==> config.mk <==
export PLATFORM = asap7
export DESIGN_NAME = uart_imem_loader
export DESIGN_NICKNAME = d
export VERILOG_FILES = /design/src/rtl/uart_imem_loader.sv
export SDC_FILE = /design/constraint.sdc
export NUM_CORES = 1
export LEC_CHECK = 0
export ABC_AREA = 0
export BUFFER_PORTS_ARGS = -buffer_cell BUFx2_ASAP7_75t_R
export CAP_MARGIN = 20
export CORE_UTILIZATION = 43
export CORNER = TC
export DETAILED_ROUTE_END_ITERATION = 12
export RECOVER_POWER = 50
export SLEW_MARGIN = 20
export SYNTH_ARGS = -nofsm -noshare
export SYNTH_HDL_FRONTEND = slang
export SYNTH_SLANG_ARGS = --single-unit
==> constraint.sdc <==
# times in ps, capacitances in fF
create_clock -name clk -period 350 [get_ports clk]
set_input_delay 52.5 -clock clk [delete_from_list [all_inputs] [get_ports clk]]
set_output_delay 52.5 -clock clk [all_outputs]
set_load 0.5 [all_outputs]
==> src/rtl/uart_imem_loader.sv <==
// rtl/uart_imem_loader.sv - UART (8N1) boot loader writing a counted little-endian word stream into instruction memory.
// Optional LOADER_CHECKSUM_EN: expect a trailing XOR checksum byte and verify it before DONE.
module uart_imem_loader #(
    parameter int unsigned CLKS_PER_BIT = 87,
    parameter int unsigned MEM_WORDS    = 20
) (
    input  logic        clk,
    input  logic        rst_n,
    input  logic        rx,
    output logic        imem_we,
    output logic [31:0] imem_a,
    output logic [31:0] imem_wd,
    output logic        load_busy,
    output logic        load_done,
    output logic        load_err
);

    localparam int unsigned CW = $clog2(CLKS_PER_BIT + 1);
    localparam logic [CW-1:0] FULL_LAST = CW'(CLKS_PER_BIT - 1);
    localparam logic [CW-1:0] HALF_LAST = CW'(CLKS_PER_BIT / 2 - 1);

    typedef enum logic [1:0] {R_IDLE, R_START, R_DATA, R_STOP} rx_state_t;

    typedef enum logic [2:0] {
        WAIT_COUNT,
        WAIT_DATA,
        WRITE,
`ifdef LOADER_CHECKSUM_EN
        CHECK,
`endif
        DONE,
        ERROR
    } ld_state_t;

    logic            rx_s1, rx_s2, rx_d;
    rx_state_t       rx_state, rx_state_next;
    logic [CW-1:0]   bit_cnt;
    logic [2:0]      bit_idx;
    logic [7:0]      rx_shift;
    logic            rx_tick, byte_stb, frame_err;

    ld_state_t       state, state_next;
    logic [7:0]      word_cnt, word_idx;
    logic [1:0]      byte_idx;
    logic [23:0]     asm_word;
    logic            count_ok, last_word;
    logic [31:0]     imem_a_q, imem_wd_q;
`ifdef LOADER_CHECKSUM_EN
    logic [7:0]      chk_xor;
`endif

    // rx_d is the previous synchronized sample, used only for start-edge detection
    always_ff @(posedge clk or negedge rst_n) begin
        if (!rst_n) begin
            rx_s1 <= 1'b1;
            rx_s2 <= 1'b1;
            rx_d  <= 1'b1;
        end else begin
            rx_s1 <= rx;
            rx_s2 <= rx_s1;
            rx_d  <= rx_s2;
        end
    end

    assign rx_tick   = (rx_state == R_START) ? (bit_cnt == HALF_LAST) : (bit_cnt == FULL_LAST);
    assign byte_stb  = (rx_state == R_STOP) && rx_tick && rx_s2;
    assign frame_err = (rx_state == R_STOP) && rx_tick && !rx_s2;

    always_comb begin
        rx_state_next = rx_state;
        case (rx_state)
            R_IDLE:  if (rx_d && !rx_s2) rx_state_next = R_START;
            R_START: if (rx_tick) rx_state_next = rx_s2 ? R_IDLE : R_DATA;
            R_DATA:  if (rx_tick && bit_idx == 3'd7) rx_state_next = R_STOP;
            R_STOP:  if (rx_tick) rx_state_next = R_IDLE;
            default: rx_state_next = R_IDLE;
        endcase
    end

    always_ff @(posedge clk or negedge rst_n) begin
        if (!rst_n) begin
            rx_state <= R_IDLE;
            bit_cnt  <= '0;
            bit_idx  <= '0;
            rx_shift <= '0;
        end else begin
            rx_state <= rx_state_next;
            if (rx_state == R_IDLE || rx_tick) bit_cnt <= '0;
            else                               bit_cnt <= bit_cnt + CW'(1);
            if (rx_state == R_DATA && rx_tick) begin
                rx_shift <= {rx_s2, rx_shift[7:1]};
                bit_idx  <= bit_idx + 3'd1;
            end
        end
    end

    assign count_ok  = (rx_shift != 8'd0) && ({24'd0, rx_shift} <= MEM_WORDS);
    assign last_word = (word_idx + 8'd1) == word_cnt;

    always_comb begin
        state_next = state;
        case (state)
            WAIT_COUNT: begin
                if (frame_err)     state_next = ERROR;
                else if (byte_stb) state_next = count_ok ? WAIT_DATA : ERROR;
            end
            WAIT_DATA: begin
                if (frame_err)                          state_next = ERROR;
                else if (byte_stb && byte_idx == 2'd3)  state_next = WRITE;
            end
`ifdef LOADER_CHECKSUM_EN
            WRITE: state_next = last_word ? CHECK : WAIT_DATA;
            CHECK: begin
                if (frame_err)     state_next = ERROR;
                else if (byte_stb) state_next = (rx_shift == chk_xor) ? DONE : ERROR;
            end
`else
            WRITE: state_next = last_word ? DONE : WAIT_DATA;
`endif
            DONE:    state_next = DONE;
            ERROR:   state_next = ERROR;
            default: state_next = ERROR;
        endcase
    end

    always_ff @(posedge clk or negedge rst_n) begin
        if (!rst_n) begin
            state     <= WAIT_COUNT;
            word_cnt  <= '0;
            word_idx  <= '0;
            byte_idx  <= '0;
            asm_word  <= '0;
            imem_a_q  <= '0;
            imem_wd_q <= '0;
`ifdef LOADER_CHECKSUM_EN
            chk_xor   <= '0;
`endif
        end else begin
            state <= state_next;
            case (state)
                WAIT_COUNT: if (byte_stb && count_ok) begin
                    word_cnt <= rx_shift;
                    word_idx <= '0;
                    byte_idx <= '0;
`ifdef LOADER_CHECKSUM_EN
                    chk_xor  <= '0;
`endif
                end
                WAIT_DATA: if (byte_stb) begin
                    byte_idx <= byte_idx + 2'd1;
`ifdef LOADER_CHECKSUM_EN
                    chk_xor  <= chk_xor ^ rx_shift;
`endif
                    // address/data registers load only here, so they hold between writes
                    case (byte_idx)
                        2'd0: asm_word[7:0]   <= rx_shift;
                        2'd1: asm_word[15:8]  <= rx_shift;
                        2'd2: asm_word[23:16] <= rx_shift;
                        default: begin
                            imem_a_q  <= {22'd0, word_idx, 2'b00};
                            imem_wd_q <= {rx_shift, asm_word};
                        end
                    endcase
                end
                WRITE:   word_idx <= word_idx + 8'd1;
                default: ;
            endcase
        end
    end

    always_comb begin
        imem_we   = (state == WRITE);
        load_done = (state == DONE);
        load_err  = (state == ERROR);
        load_busy = (state != DONE);
    end

    assign imem_a  = imem_a_q;
    assign imem_wd = imem_wd_q;

endmodule

==> Yosys cells after proc, flatten, opt, wreduce, memory -nomap -nowiden <==
Cells that the tools add are included.
{ "totals": {"reg_bits": 108, "in_bits": 3, "output_inout_bits": 68, "elab_cells": 92} }
{ "op_classes": {"addsub": 4, "n_lt_le_gt_ge": 1, "n_eq_ne": 23, "muxes": 20, "n_bitwise": 1, "reduce_logical": 27} }
{ "op_table": {"columns": ["op", "n"], "rows": [
  ["$mux W2", 8],
  ["$pmux W8 S2", 1],
  ["$mux W3", 5],
  ["$reduce_and A3 Y1", 5],
  ["$ne A2 B2 Y1 const B", 6],
  ["$pmux W3 S4", 1],
  ["$logic_and A1 B1 Y1", 9],
  ["$add A8 B1 Y8 const B", 1],
  ["$eq A2 B2 Y1 const B", 4],
  ["$eq A8 B8 Y1", 1],
  ["$le A8 B5 Y1 const B", 1],
  ["$mux W8", 1],
  ["$pmux W2 S4", 1],
  ["$reduce_bool A8 Y1", 1],
  ["$add A7 B1 Y7 const B", 1],
  ["$eq A7 B6 Y1 const B", 1],
  ["$eq A7 B7 Y1 const B", 1],
  ["$mux W7", 1],
  ["$eq A3 B2 Y1 const B", 2],
  ["$eq A3 B3 Y1 const B", 2],
  ["$ne A3 B3 Y1 const B", 2],
  ["$reduce_and A2 Y1", 3],
  ["$eq A2 B1 Y1 const B", 2],
  ["$logic_not A2 Y1", 2],
  ["other kinds (13)", 14]
]} }

==> Logic depth before layout (Yosys ltp) <==
Gate-level depths: netlist (run 1).
{ "logic_depth": {"ltp_word": 8, "depth_mapped": 8, "mapped_depth_nobuf": 6} }

==> Worst setup path before layout (run 1) <==
No wires, ideal clock.
{ "synth_path": {"kind": "register to register", "start": "reg rx_state[0]", "end": "reg asm_word[16]", "setup_time_ps": 28.2, "arrival_time_ps": 297.0, "path_slack_ps": 24.8, "stages_incl_launch_ff": 8, "n_path_buf": 1, "period_less_slack_ps": 325.2, "cell_sequence": "DFFASRHQNx1 -> INVx1 -> AND4x1 -> AO22x1 -> AND4x1 -> BUFx2 -> NAND2x1 -> AOI21x1"} }
{ "synth_between": {"elab_chain_len": 5, "elab_cells_between_ends": 6, "cone_classes": "eq/ne (2); mux (1); reduce/logical (3)"} }
{ "synth_rtl": {"columns": ["element", "line", "rtl"], "rows": [
  ["start, declared", "36", "rx_state_t rx_state, rx_state_next;"],
  ["start signal, assigned", "87", "rx_state <= rx_state_next;"],
  ["$eq A2 B1 Y1", "65", "assign rx_tick = (rx_state == R_START) ? (bit_cnt == HALF_LAST) : (bit_cnt == FULL_LAST);"],
  ["$mux W1", "65", null],
  ["$logic_and A1 B1 Y1 (*) (2 in series)", "66", "assign byte_stb = (rx_state == R_STOP) && rx_tick && rx_s2;"],
  ["$reduce_and A3 Y1 (no line) (*)", null, null],
  ["end signal, assigned", "158", "2'd2: asm_word[23:16] <= rx_shift;"],
  ["end, declared", "45", "logic [23:0] asm_word;"]
]} }
Every way passes the cells marked *; elsewhere a longest branch is shown, timed or not.
A chain may end at the register's enable or synchronous reset.

==> Worst setup path after layout (run 1) <==
{ "layout_path": {"start": "reg state[1]", "end": "out imem_we"} }
{ "layout_between": {"elab_chain_len": 1} }
{ "layout_rtl": {"columns": ["element", "line", "rtl"], "rows": [
  ["start, declared", "42", "ld_state_t state, state_next;"],
  ["start signal, assigned", "139", "state <= state_next;"],
  ["$eq A3 B2 Y1", "172", "imem_we = (state == WRITE);"],
  ["end, declared", "10", "output logic imem_we,"]
]} }
Every way passes these cells.

==> results of run 1 <==
[stage by stage]
step,total power [mW],hold WS (ps)
finish,0.6250,14.97
global route,0.6506,9.112
CTS,0.6273,9.254
detailed placement,0.4352,47.90
global placement,0.4321,46.87
floorplan,0.4079,25.83
[layer usage]
layer | share of wire | global-route usage
M7 | 0 | 0
M4 | 0.067 | 0.01714
M5 | 0.028 | 0.02419
M2 | 0.40 | 0.1755
M3 | 0.50 | 0.1493
M6 | 0 | 0
[area by class of cell]
class | instances | area, µm² | share of cell area
tap | 98 | 2.858 | 0.03130
timing repair buffer | 78 | 6.109 | 0.06692
clock inverter | 4 | 0.5978 | 0.006548
inverter | 61 | 2.683 | 0.02939
clock buffer | 12 | 1.239 | 0.01358
multi-input combinational | 297 | 31.08 | 0.3405
tie | 132 | 5.774 | 0.06325
sequential | 108 | 40.94 | 0.4485
[worst paths after layout]
path                       depth (start not counted)  slack [ps]                 endpoint
setup / recovery                                   4          16                  imem_we
hold reg to reg                                    1          46          rx_s2$_DFF_PN1_
min in group asynchronous                          2          24  word_idx[6]$_DFFE_PN0P_
max in group asynchronous                          3         193  imem_wd[13]$_DFFE_PN0P_
hold / removal                                     3          15          rx_s1$_DFF_PN1_
setup reg to reg                                   7          20    imem_a[6]$_DFFE_PN0P_
[cell families after synthesis]
kind of cell | count (synthesis) | share of synthesized area
and+or+nand+nor | 165 | 0.1925
AOI/OAI and AO/OA | 116 | 0.1680
buffers and inverters | 115 | 0.08831
DFF | 108 | 0.5177
xor gates and xnor gates | 16 | 0.03245
other | 2 | 0.001106
[flip-flops by register name, indices dropped and copies added, names as in the netlist, 2 cells and up]
signal,flops
word_cnt,8
imem_a,8
byte_idx,2
rx_shift,8
rx_state,2
bit_cnt,7
bit_idx,3
asm_word,24
word_idx,8
state,3
imem_wd,32
[cell usage in the layout, fill, tap and decap left out, types with 2 or more instances in the layout]
cell type,instances
AND2x2,77
AND3x1,21
AND4x1,4
AND5x1,5
AO21x1,12
AO221x1,2
AO22x1,5
AOI21x1,75
BUFx2,55
BUFx3,24
BUFx4,9
DFFASRHQNx1,108
INVx1,60
INVx5,2
NAND2x1,16
NOR2x1,12
OA21x2,10
OA22x2,2
OAI21x1,7
OR2x2,5
OR3x1,13
OR4x1,2
OR5x1,5
TIEHIx1,108
TIELOx1,24
XNOR2x2,6
XOR2x2,10
[report_power, final]
| part | total [mW] | switching (mW) | internal, mW |
|---|---|---|---|
| Sequential | 0.262 | 0.0215 | 0.240 |
| Clock | 0.193 | 0.124 | 0.0688 |
| Combinational | 0.170 | 0.0938 | 0.0763 |
| Total | 0.625 | 0.240 | 0.385 |
[what timing repair did]
action                                  CTS  global route
cloned                                    0             0
hold endpoints to repair                 30             0
hold buffers                              3             0
gates resized for setup                   0             2
setup buffers                             1             1
endpoints found under the setup margin    1             9
[worst reg2reg max path, stage by stage, from the launching register on]
cell	delay, ps
DFFASRHQNx1	80
INVx1	16
AND4x1	38
AO22x1	40
AND4x1	52
AND2x2	30
BUFx6f	29
AOI21x1	38
==> flow_metrics.py, run 1 <==
metrics = {
    "status": {
        "status": "complete, no violations",
    },
    "routing": {
        "wl_m2_um": 576,
        "m3_length_um": 713,
        "via_per_inst": 6.296,
        "first_pass_iters": 4,
        "routed_wl_mm": 1.427,
        "ant_nets": 0,
        "m4_length_um": 96,
        "drtIter0Drc": 169,
        "post_drt_wl_per_cell_um": 1.806,
        "vias": 4974,
        "route.detailed.drc": 0,
    },
    "logic_synthesis": {
        "syn_area_per_cell_um2": 0.1515,
        "synth.most_common_cell": "DFFASRHQNx1",
        "synth_area_um2": 79.08,
        "synth-main-ff-cell": "DFFASRHQNx1",
        "synth_seq_area_share": 0.5177,
        "synth_common_cells": "108 x DFFASRHQNx1, 77 x AND2x2, 75 x AOI21x1, 61 x INVx1, 44 x BUFx2",
        "netlist_instances": 522,
        "synthArstFlopShare": 1.000,
        "netlist_top_cells_area": "DFFASRHQNx1 52%, AOI21x1 11%, AND2x2 8.5%, BUFx2 4.1%, INVx1 3.4%",
        "yosys_warnings": 1,
        "synth_top_cell_by_area": "DFFASRHQNx1",
        "synth_cell_types": 34,
        "synth_top_area_frac": 0.5177,
        "ys_ff_latch": 108,
    },
    "worst_setup_path": {
        "worstSetupStartpoint": "state[1]$_DFFE_PN0P_",
        "crit_required_ps": 298,
        "cp.arrival_ps": 282,
        "critPathKind": "reg2out",
        "slowest_stage": "DFFASRHQNx1",
        "path_cells": "OR3x2, INVx1, BUFx3, BUFx2",
        "critPathCaptureType": "output port",
        "worstPathMaxFanout": 13,
        "reg2reg_from": "bit_cnt[3]$_DFF_PN0_",
        "crit_family": "flip-flops",
        "critPathLaunchType": "register",
        "cpPeakStageDelay_ps": 84,
        "crit_buf_inv": 3,
    },
    "sta": {
        "slew_headroom": 0.5150,
        "tns_ps": 0,
        "finalClockSkew_ps": 6.620,
        "final-setup-viol-count": 0,
        "fin_crit_ps": 334.3,
        "setup_slack_ps": 15.67,
        "tightest_slew_ps": 155.2,
        "fmax_mhz": 2991,
        "rsz0062_at_grt": "false",
        "period_share": 0.9552,
        "hold_viol_final": 0,
        "drv_slew": 0,
    },
    "final_layout": {
        "utilization": 0.5111,
        "layoutNonFillerInstCount": 790,
        "final_cell_area_um2": 91.29,
        "antennaDiodeCount": 0,
        "fillCellCount": 940,
        "layout-drive-gt1-share": 0.3035,
        "areaGrowthSynthToFinish_pct": 15.43,
        "final_nets": 690,
    },
    "die": {
        "start_util": 0.4428,
        "ioPinCount": 71,
        "die_h_um": 15.56,
        "die_area_um2": 242.1,
        "row_count": 49,
        "die_x_um": 15.56,
        "core-area_um2": 178.6,
    },
    "global_routing": {
        "track_usage": 0.07473,
        "grt.overflow.total": 0,
        "grt_start_max_net_pins": 36,
        "grt_pass1_wl_mm": 2.344,
        "grt_pass1_vias": 4662,
    },
    "cts": {
        "cts.sinks": 108,
        "clkTransAtPathRegs_ps": 30,
        "clock_latency_ps": 70,
        "cts_tree": "done",
        "root_buffer": "BUFx4",
        "htreeDepth": 3,
        "tritoncts.num_buffers": 9,
        "clock_path_buffers": 2,
    },
    "job": {
        "maxCapViolCount": 0,
    },
    "placed_design": {
        "dp_hpwl_mm": 1.051,
        "io_buffers": 46,
        "placed_cell_area_um2": 89.16,
        "gp_congestion": 0.5428,
        "detailedPlace.worstSlack_ps": 17.77,
        "placed_cells": 769,
    },
    "power_and_ir_drop": {
        "cellLeakagePower_nw": 69.96,
        "powerDensity_mw_per_mm2": 6846,
        "vdd_drop_max_v": 0.002406,
    },
    "worst_hold_path": {
        "min_path_type": "in2reg",
        "min_from": "rx",
    },
}
Power figures use the tool's default switching activity.
==> run 2: changes to the inputs <==
==> constraint.sdc (replaced) <==
# times in ps, capacitances in fF
create_clock -name clk -period 350 [get_ports clk]
set_input_delay 52.5 -clock clk [delete_from_list [all_inputs] [get_ports clk]]
set_output_delay 52.5 -clock clk [all_outputs]
set_load 10 [all_outputs]
==> run 2 against run 1 <==
  * Combinational power is 14% higher
  * First-iteration DRC count fell by 33%
  * Global-route usage about the same
  * Sequential share of layout area rose by 0.086 points
  * Clock-buffer cell count unchanged
  * Wire length rose by 0.84%
  * Power increased by 4.9%
  * Largest cell class unchanged
==> flow_metrics.py, run 2 (same netlist as run 1, synthesis figures left out) <==
metrics = {
    "status": {
        "status": "complete, no violations",
    },
    "routing": {
        "via_per_inst": 6.346,
        "vias": 5007,
        "m4_length_um": 98,
        "routed.top_layer": "M5",
        "drtIter0Drc": 113,
        "m3_length_um": 712,
        "ant_nets": 0,
        "post_drt_wl_per_cell_um": 1.824,
        "routed_wl_mm": 1.439,
        "route.detailed.drc": 0,
        "first_pass_iters": 3,
        "wl_m2_um": 584,
    },
    "global_routing": {
        "grt_pass1_vias": 4742,
        "grt.overflow.total": 0,
        "grt_pass1_wl_mm": 2.342,
        "track_usage": 0.07433,
        "grt_start_max_net_pins": 46,
    },
    "sta": {
        "hold_viol_final": 0,
        "setup_slack_ps": 11.81,
        "fin_crit_ps": 338.2,
        "period_share": 0.9663,
        "rsz0062_at_grt": "false",
        "drv_slew": 0,
        "slew_headroom": 0.3195,
        "final-setup-viol-count": 0,
        "finalClockSkew_ps": 5.400,
        "fmax_mhz": 2957,
        "tns_ps": 0,
        "tightest_slew_ps": 217.8,
        "hold_slack_ps": 14.64,
    },
    "die": {
        "start_util": 0.4428,
        "die_h_um": 15.56,
        "die_area_um2": 242.1,
        "core-area_um2": 178.6,
        "die_x_um": 15.56,
        "row_count": 49,
        "ioPinCount": 71,
    },
    "worst_setup_path": {
        "critPathLaunchType": "register",
        "r2r_slack_ps": 12,
        "crit_required_ps": 411,
        "cpPeakStageDelay_ps": 77,
        "crit_buf_inv": 2,
        "worstPathMaxFanout": 27,
        "worstSetupStartpoint": "rx_state[1]$_DFFE_PN0P_",
        "slowest_stage": "DFFASRHQNx1",
        "critPathCaptureType": "register",
        "cp.arrival_ps": 399,
        "reg2reg_from": "rx_state[1]$_DFFE_PN0P_",
        "critPathKind": "reg2reg",
        "r2r-end": "imem_a[7]$_DFFE_PN0P_",
        "crit_family": "compound AO/OA/AOI/OAI gates",
        "path_cells": "INVx1, OA21x2, AO22x1, AND4x1, AND2x2, BUFx6f, AOI21x1",
        "rr_worst_depth": 7,
    },
    "cts": {
        "tritoncts.num_buffers": 9,
        "root_buffer": "BUFx4",
        "cts.sinks": 108,
        "htreeDepth": 3,
        "clock_latency_ps": 68,
        "clkTransAtPathRegs_ps": 31,
        "clock_path_buffers": 2,
        "cts_tree": "done",
    },
    "power_and_ir_drop": {
        "cellLeakagePower_nw": 70.12,
        "total_power_uw": 655.9,
        "vdd_drop_max_v": 0.002198,
        "powerDensity_mw_per_mm2": 7199,
    },
    "final_layout": {
        "utilization": 0.5101,
        "final_cell_mix": "108 x DFFASRHQNx1, 108 x TIEHIx1, 77 x AND2x2, 75 x AOI21x1, 60 x INVx1",
        "areaGrowthSynthToFinish_pct": 15.21,
        "largest_reg_flops": 32,
        "final_nets": 689,
        "layoutNonFillerInstCount": 789,
        "final_cell_area_um2": 91.11,
        "layout-drive-gt1-share": 0.3010,
        "fillCellCount": 941,
        "seqCellArea_um2": 40.94,
        "antennaDiodeCount": 0,
        "multi_input_area_um2": 31.07,
    },
    "worst_hold_path": {
        "min_from": "rx",
        "min_path_cells": 3,
        "min_path_type": "in2reg",
        "min_to": "rx_s1$_DFF_PN1_",
    },
    "placed_design": {
        "io_buffers": 46,
        "dp_hpwl_mm": 1.043,
        "placed_cell_area_um2": 89.13,
        "placed_cells": 768,
        "detailedPlace.worstSlack_ps": 15.81,
        "gp_congestion": 0.5382,
    },
    "job": {
        "maxCapViolCount": 0,
    },
}
-- run 2: how the worst max path moves through the flow --
stage	cells after the start	endpoint	slack (ps)
2_1_floorplan	7	asm_word[16]$_DFFE_PN0P_	25
6_report	7	imem_a[7]$_DFFE_PN0P_	12
4_1_cts	4	imem_we	6
5_1_grt	7	imem_a[6]$_DFFE_PN0P_	3
3_3_place_gp	7	imem_wd[14]$_DFFE_PN0P_	25
3_5_place_dp	7	imem_wd[23]$_DFFE_PN0P_	16
-- run 2: report_power, final --
part / internal (mW) / leakage, nW / total [mW] / switching (mW)
clock network: 0.0755 / 2.11 / 0.199 / 0.124
logic: 0.0768 / 52.5 / 0.194 / 0.117
registers: 0.240 / 15.5 / 0.263 / 0.0227
total: 0.392 / 70.1 / 0.656 / 0.263
-- run 2: layout make-up --
| cell class | instances | area share |
|---|---|---|
| Timing Repair Buffer | 77 | 0.06641 |
| Sequential cell | 108 | 0.4494 |
| Tap cell | 98 | 0.03137 |
| Clock buffer | 12 | 0.01472 |
| Clock inverter | 4 | 0.004321 |
| Multi-Input combinational cell | 297 | 0.3410 |
| Inverter | 61 | 0.02944 |
| Tie cell | 132 | 0.06337 |
-- run 2: tightest hold or removal path, stage by stage --
cell	delay (ps)
BUFx2	15
BUFx2	17
BUFx2	17
-- run 2: timing repair --
| item | 4_1_cts | 5_1_grt |
|---|---|---|
| gates resized for setup | 2 | 0 |
| hold buffers | 3 | 0 |
| endpoints found under the hold margin | 5 | 0 |
| setup endpoints to repair | 1 | 4 |
| setup buffers | 0 | 2 |
-- run 2: layer usage --
metal  track usage  vias to the layer above
M1               -                     1862
M2          0.1757                     2879
M3          0.1474                      215
M4         0.01746                       51
M5         0.02385                        0
M6               0                        0
M7               0                        -
==> run 3: changes to the inputs <==
--- a/config.mk
+++ b/config.mk
@@ -10,8 +10,9 @@
 export CAP_MARGIN = 20
 export CORE_UTILIZATION = 43
 export CORNER = TC
+export CTS_CLUSTER_SIZE = 16
 export DETAILED_ROUTE_END_ITERATION = 12
-export RECOVER_POWER = 50
+export RECOVER_POWER = 25
 export SLEW_MARGIN = 20
 export SYNTH_ARGS = -nofsm -noshare
 export SYNTH_HDL_FRONTEND = slang
==> run 3 against run 2 <==
  * Sequential share of layout area about the same
  * Clock skew fell by 0.11 ps
  * Maximum frequency fell by 0.22%
  * Setup slack got worse by 0.76 ps
  * Flip-flop and latch count stayed put
  * Register-to-register slack hardly changed
  * Clock power is essentially flat
  * Non-clock buffer count unchanged
  * Wire length about the same
  * Critical path depth unchanged
  * Critical path type unchanged
  * Worst hold slack worse by 0.060 ps
  * Critical endpoint is now imem_a[6]$_DFFE_PN0P_
  * First-iteration DRC count grew 1.8%
==> flow_metrics.py, run 3 (same netlist as run 1, synthesis figures left out) <==
metrics = {
    "die": {
        "core-area_um2": 178.6,
        "start_util": 0.4428,
        "die_area_um2": 242.1,
        "die_h_um": 15.56,
        "die_x_um": 15.56,
        "row_count": 49,
        "ioPinCount": 71,
    },
    "final_layout": {
        "largest_reg_flops": 32,
        "layout-drive-gt1-share": 0.3010,
        "final_cell_mix": "108 x DFFASRHQNx1, 108 x TIEHIx1, 77 x AND2x2, 75 x AOI21x1, 60 x INVx1",
        "areaGrowthSynthToFinish_pct": 15.32,
        "antennaDiodeCount": 0,
        "final_nets": 689,
        "fillCellCount": 938,
        "utilization": 0.5106,
    },
    "global_routing": {
        "gr-usage-m4": 0.01746,
        "use_m2": 0.1757,
        "grt_pass1_wl_mm": 2.342,
        "track_usage": 0.07433,
        "grt.overflow.total": 0,
        "grt_start_max_net_pins": 46,
        "grt_pass1_vias": 4742,
        "grt-busiest-layer": "M2",
        "grtUsagem3": 0.1474,
    },
    "routing": {
        "post_drt_wl_per_cell_um": 1.825,
        "ant_nets": 0,
        "via_per_inst": 6.375,
        "vias": 5030,
        "route.detailed.drc": 0,
        "drtIter0Drc": 115,
        "first_pass_iters": 4,
        "routed_wl_mm": 1.440,
    },
    "cts": {
        "clkTransAtPathRegs_ps": 31,
        "root_buffer": "BUFx4",
        "clock_latency_ps": 68,
        "tritoncts.num_buffers": 9,
        "clock_path_buffers": 2,
        "cts.sinks": 108,
        "cts_tree": "done",
        "htreeDepth": 3,
    },
    "worst_setup_path": {
        "crit_required_ps": 411,
        "endpoint": "imem_a[6]$_DFFE_PN0P_",
        "critPathLaunchType": "register",
        "cp.arrival_ps": 400,
        "rr_worst_depth": 7,
        "r2r_slack_ps": 11,
        "worstPathMaxFanout": 27,
        "worstSetupStartpoint": "rx_state[1]$_DFFE_PN0P_",
        "reg2reg_from": "rx_state[1]$_DFFE_PN0P_",
        "critPathKind": "reg2reg",
        "r2r-end": "imem_a[6]$_DFFE_PN0P_",
        "critPathCaptureType": "register",
    },
    "placed_design": {
        "dp_hpwl_mm": 1.043,
        "io_buffers": 46,
        "gp_congestion": 0.5382,
    },
    "power_and_ir_drop": {
        "vdd_drop_max_v": 0.002202,
        "cellLeakagePower_nw": 70.29,
        "powerDensity_mw_per_mm2": 7198,
    },
    "sta": {
        "tns_ps": 0,
        "final-setup-viol-count": 0,
        "fmax_mhz": 2950,
        "fin_crit_ps": 338.9,
        "hold_viol_final": 0,
        "tightest_slew_ps": 224.6,
        "finalClockSkew_ps": 5.291,
        "rsz0062_at_grt": "false",
        "slew_headroom": 0.2982,
        "period_share": 0.9684,
        "drv_slew": 0,
    },
    "worst_hold_path": {
        "min_path_cells": 3,
        "min_path_type": "in2reg",
    },
    "job": {
        "maxCapViolCount": 0,
    },
    "status": {
        "status": "complete, no violations",
    },
}
## run 3: changes by cell type in the layout (fill, tap and decap cells not counted)
cell    change
BUFx6f      +1
BUFx3       +1
BUFx2       -2
## run 3: cell type report
type                            instances  area (µm²)  area share
Sequential cell                       108       40.94      0.4489
Multi-Input combinational cell        297       31.07      0.3407
Timing Repair Buffer                   77       6.138     0.06731
Tie cell                              132       5.774     0.06331
Tap cell                               98       2.858     0.03133
Inverter                               61       2.683     0.02942
Clock buffer                           12       1.341     0.01471
Clock inverter                          4      0.3937    0.004317
## run 3: how the worst min path moves through the flow
stage	slack, ps	from	end
after floorplan	26	rst_n	rx_d$_DFF_PN1_
after global placement	47	rx_s1$_DFF_PN1_	rx_s2$_DFF_PN1_
after detailed placement	48	rx_s1$_DFF_PN1_	rx_s2$_DFF_PN1_
after CTS	12	rx	rx_s1$_DFF_PN1_
after global routing	10	rx	rx_s1$_DFF_PN1_
final	15	rx	rx_s1$_DFF_PN1_
## run 3: critical path, stage by stage (launching register included)
cell and delay [ps]:
DFFASRHQNx1 77, INVx1 31, OA21x2 33, AO22x1 37
AND4x1 55, AND2x2 30, BUFx6f 28, AOI21x1 18
## run 3: timing repair
action	CTS	global route
hold buffers	3	0
resized for setup	2	0
setup buffers	0	2
hold endpoints to repair	5	0
setup endpoints to repair	1	4
## run 3: metal layers
layer  wire length, µm  up-vias  part of all wire
M5                  44        0             0.031
M7                   0        -                 0
M3                 715      222              0.50
M2                 579     2895              0.40
M1                   -     1862                 -
M4                 101       51             0.070
M6                   0        0                 0
## run 3: stage by stage
step / total power, mW / hold WS [ps] / instances / cell area (µm²) / setup slack [ps]
2_1_floorplan: 0.4311 / 25.83 / 652 / 84.77 / 24.83
3_3_place_gp: 0.4555 / 46.88 / 768 / 89.13 / 25.48
3_5_place_dp: 0.4584 / 47.95 / 768 / 89.13 / 15.81
4_1_cts: 0.6559 / 12.28 / 787 / 91.11 / 6.415
5_1_grt: 0.6837 / 9.982 / 789 / 91.20 / 2.513
6_report: 0.6565 / 14.58 / 789 / 91.20 / 11.05
## run 3: report_power, final
group	internal [mW]	switching, mW
Sequential	0.240	0.0227
Combinational	0.0772	0.117
Clock	0.0755	0.124
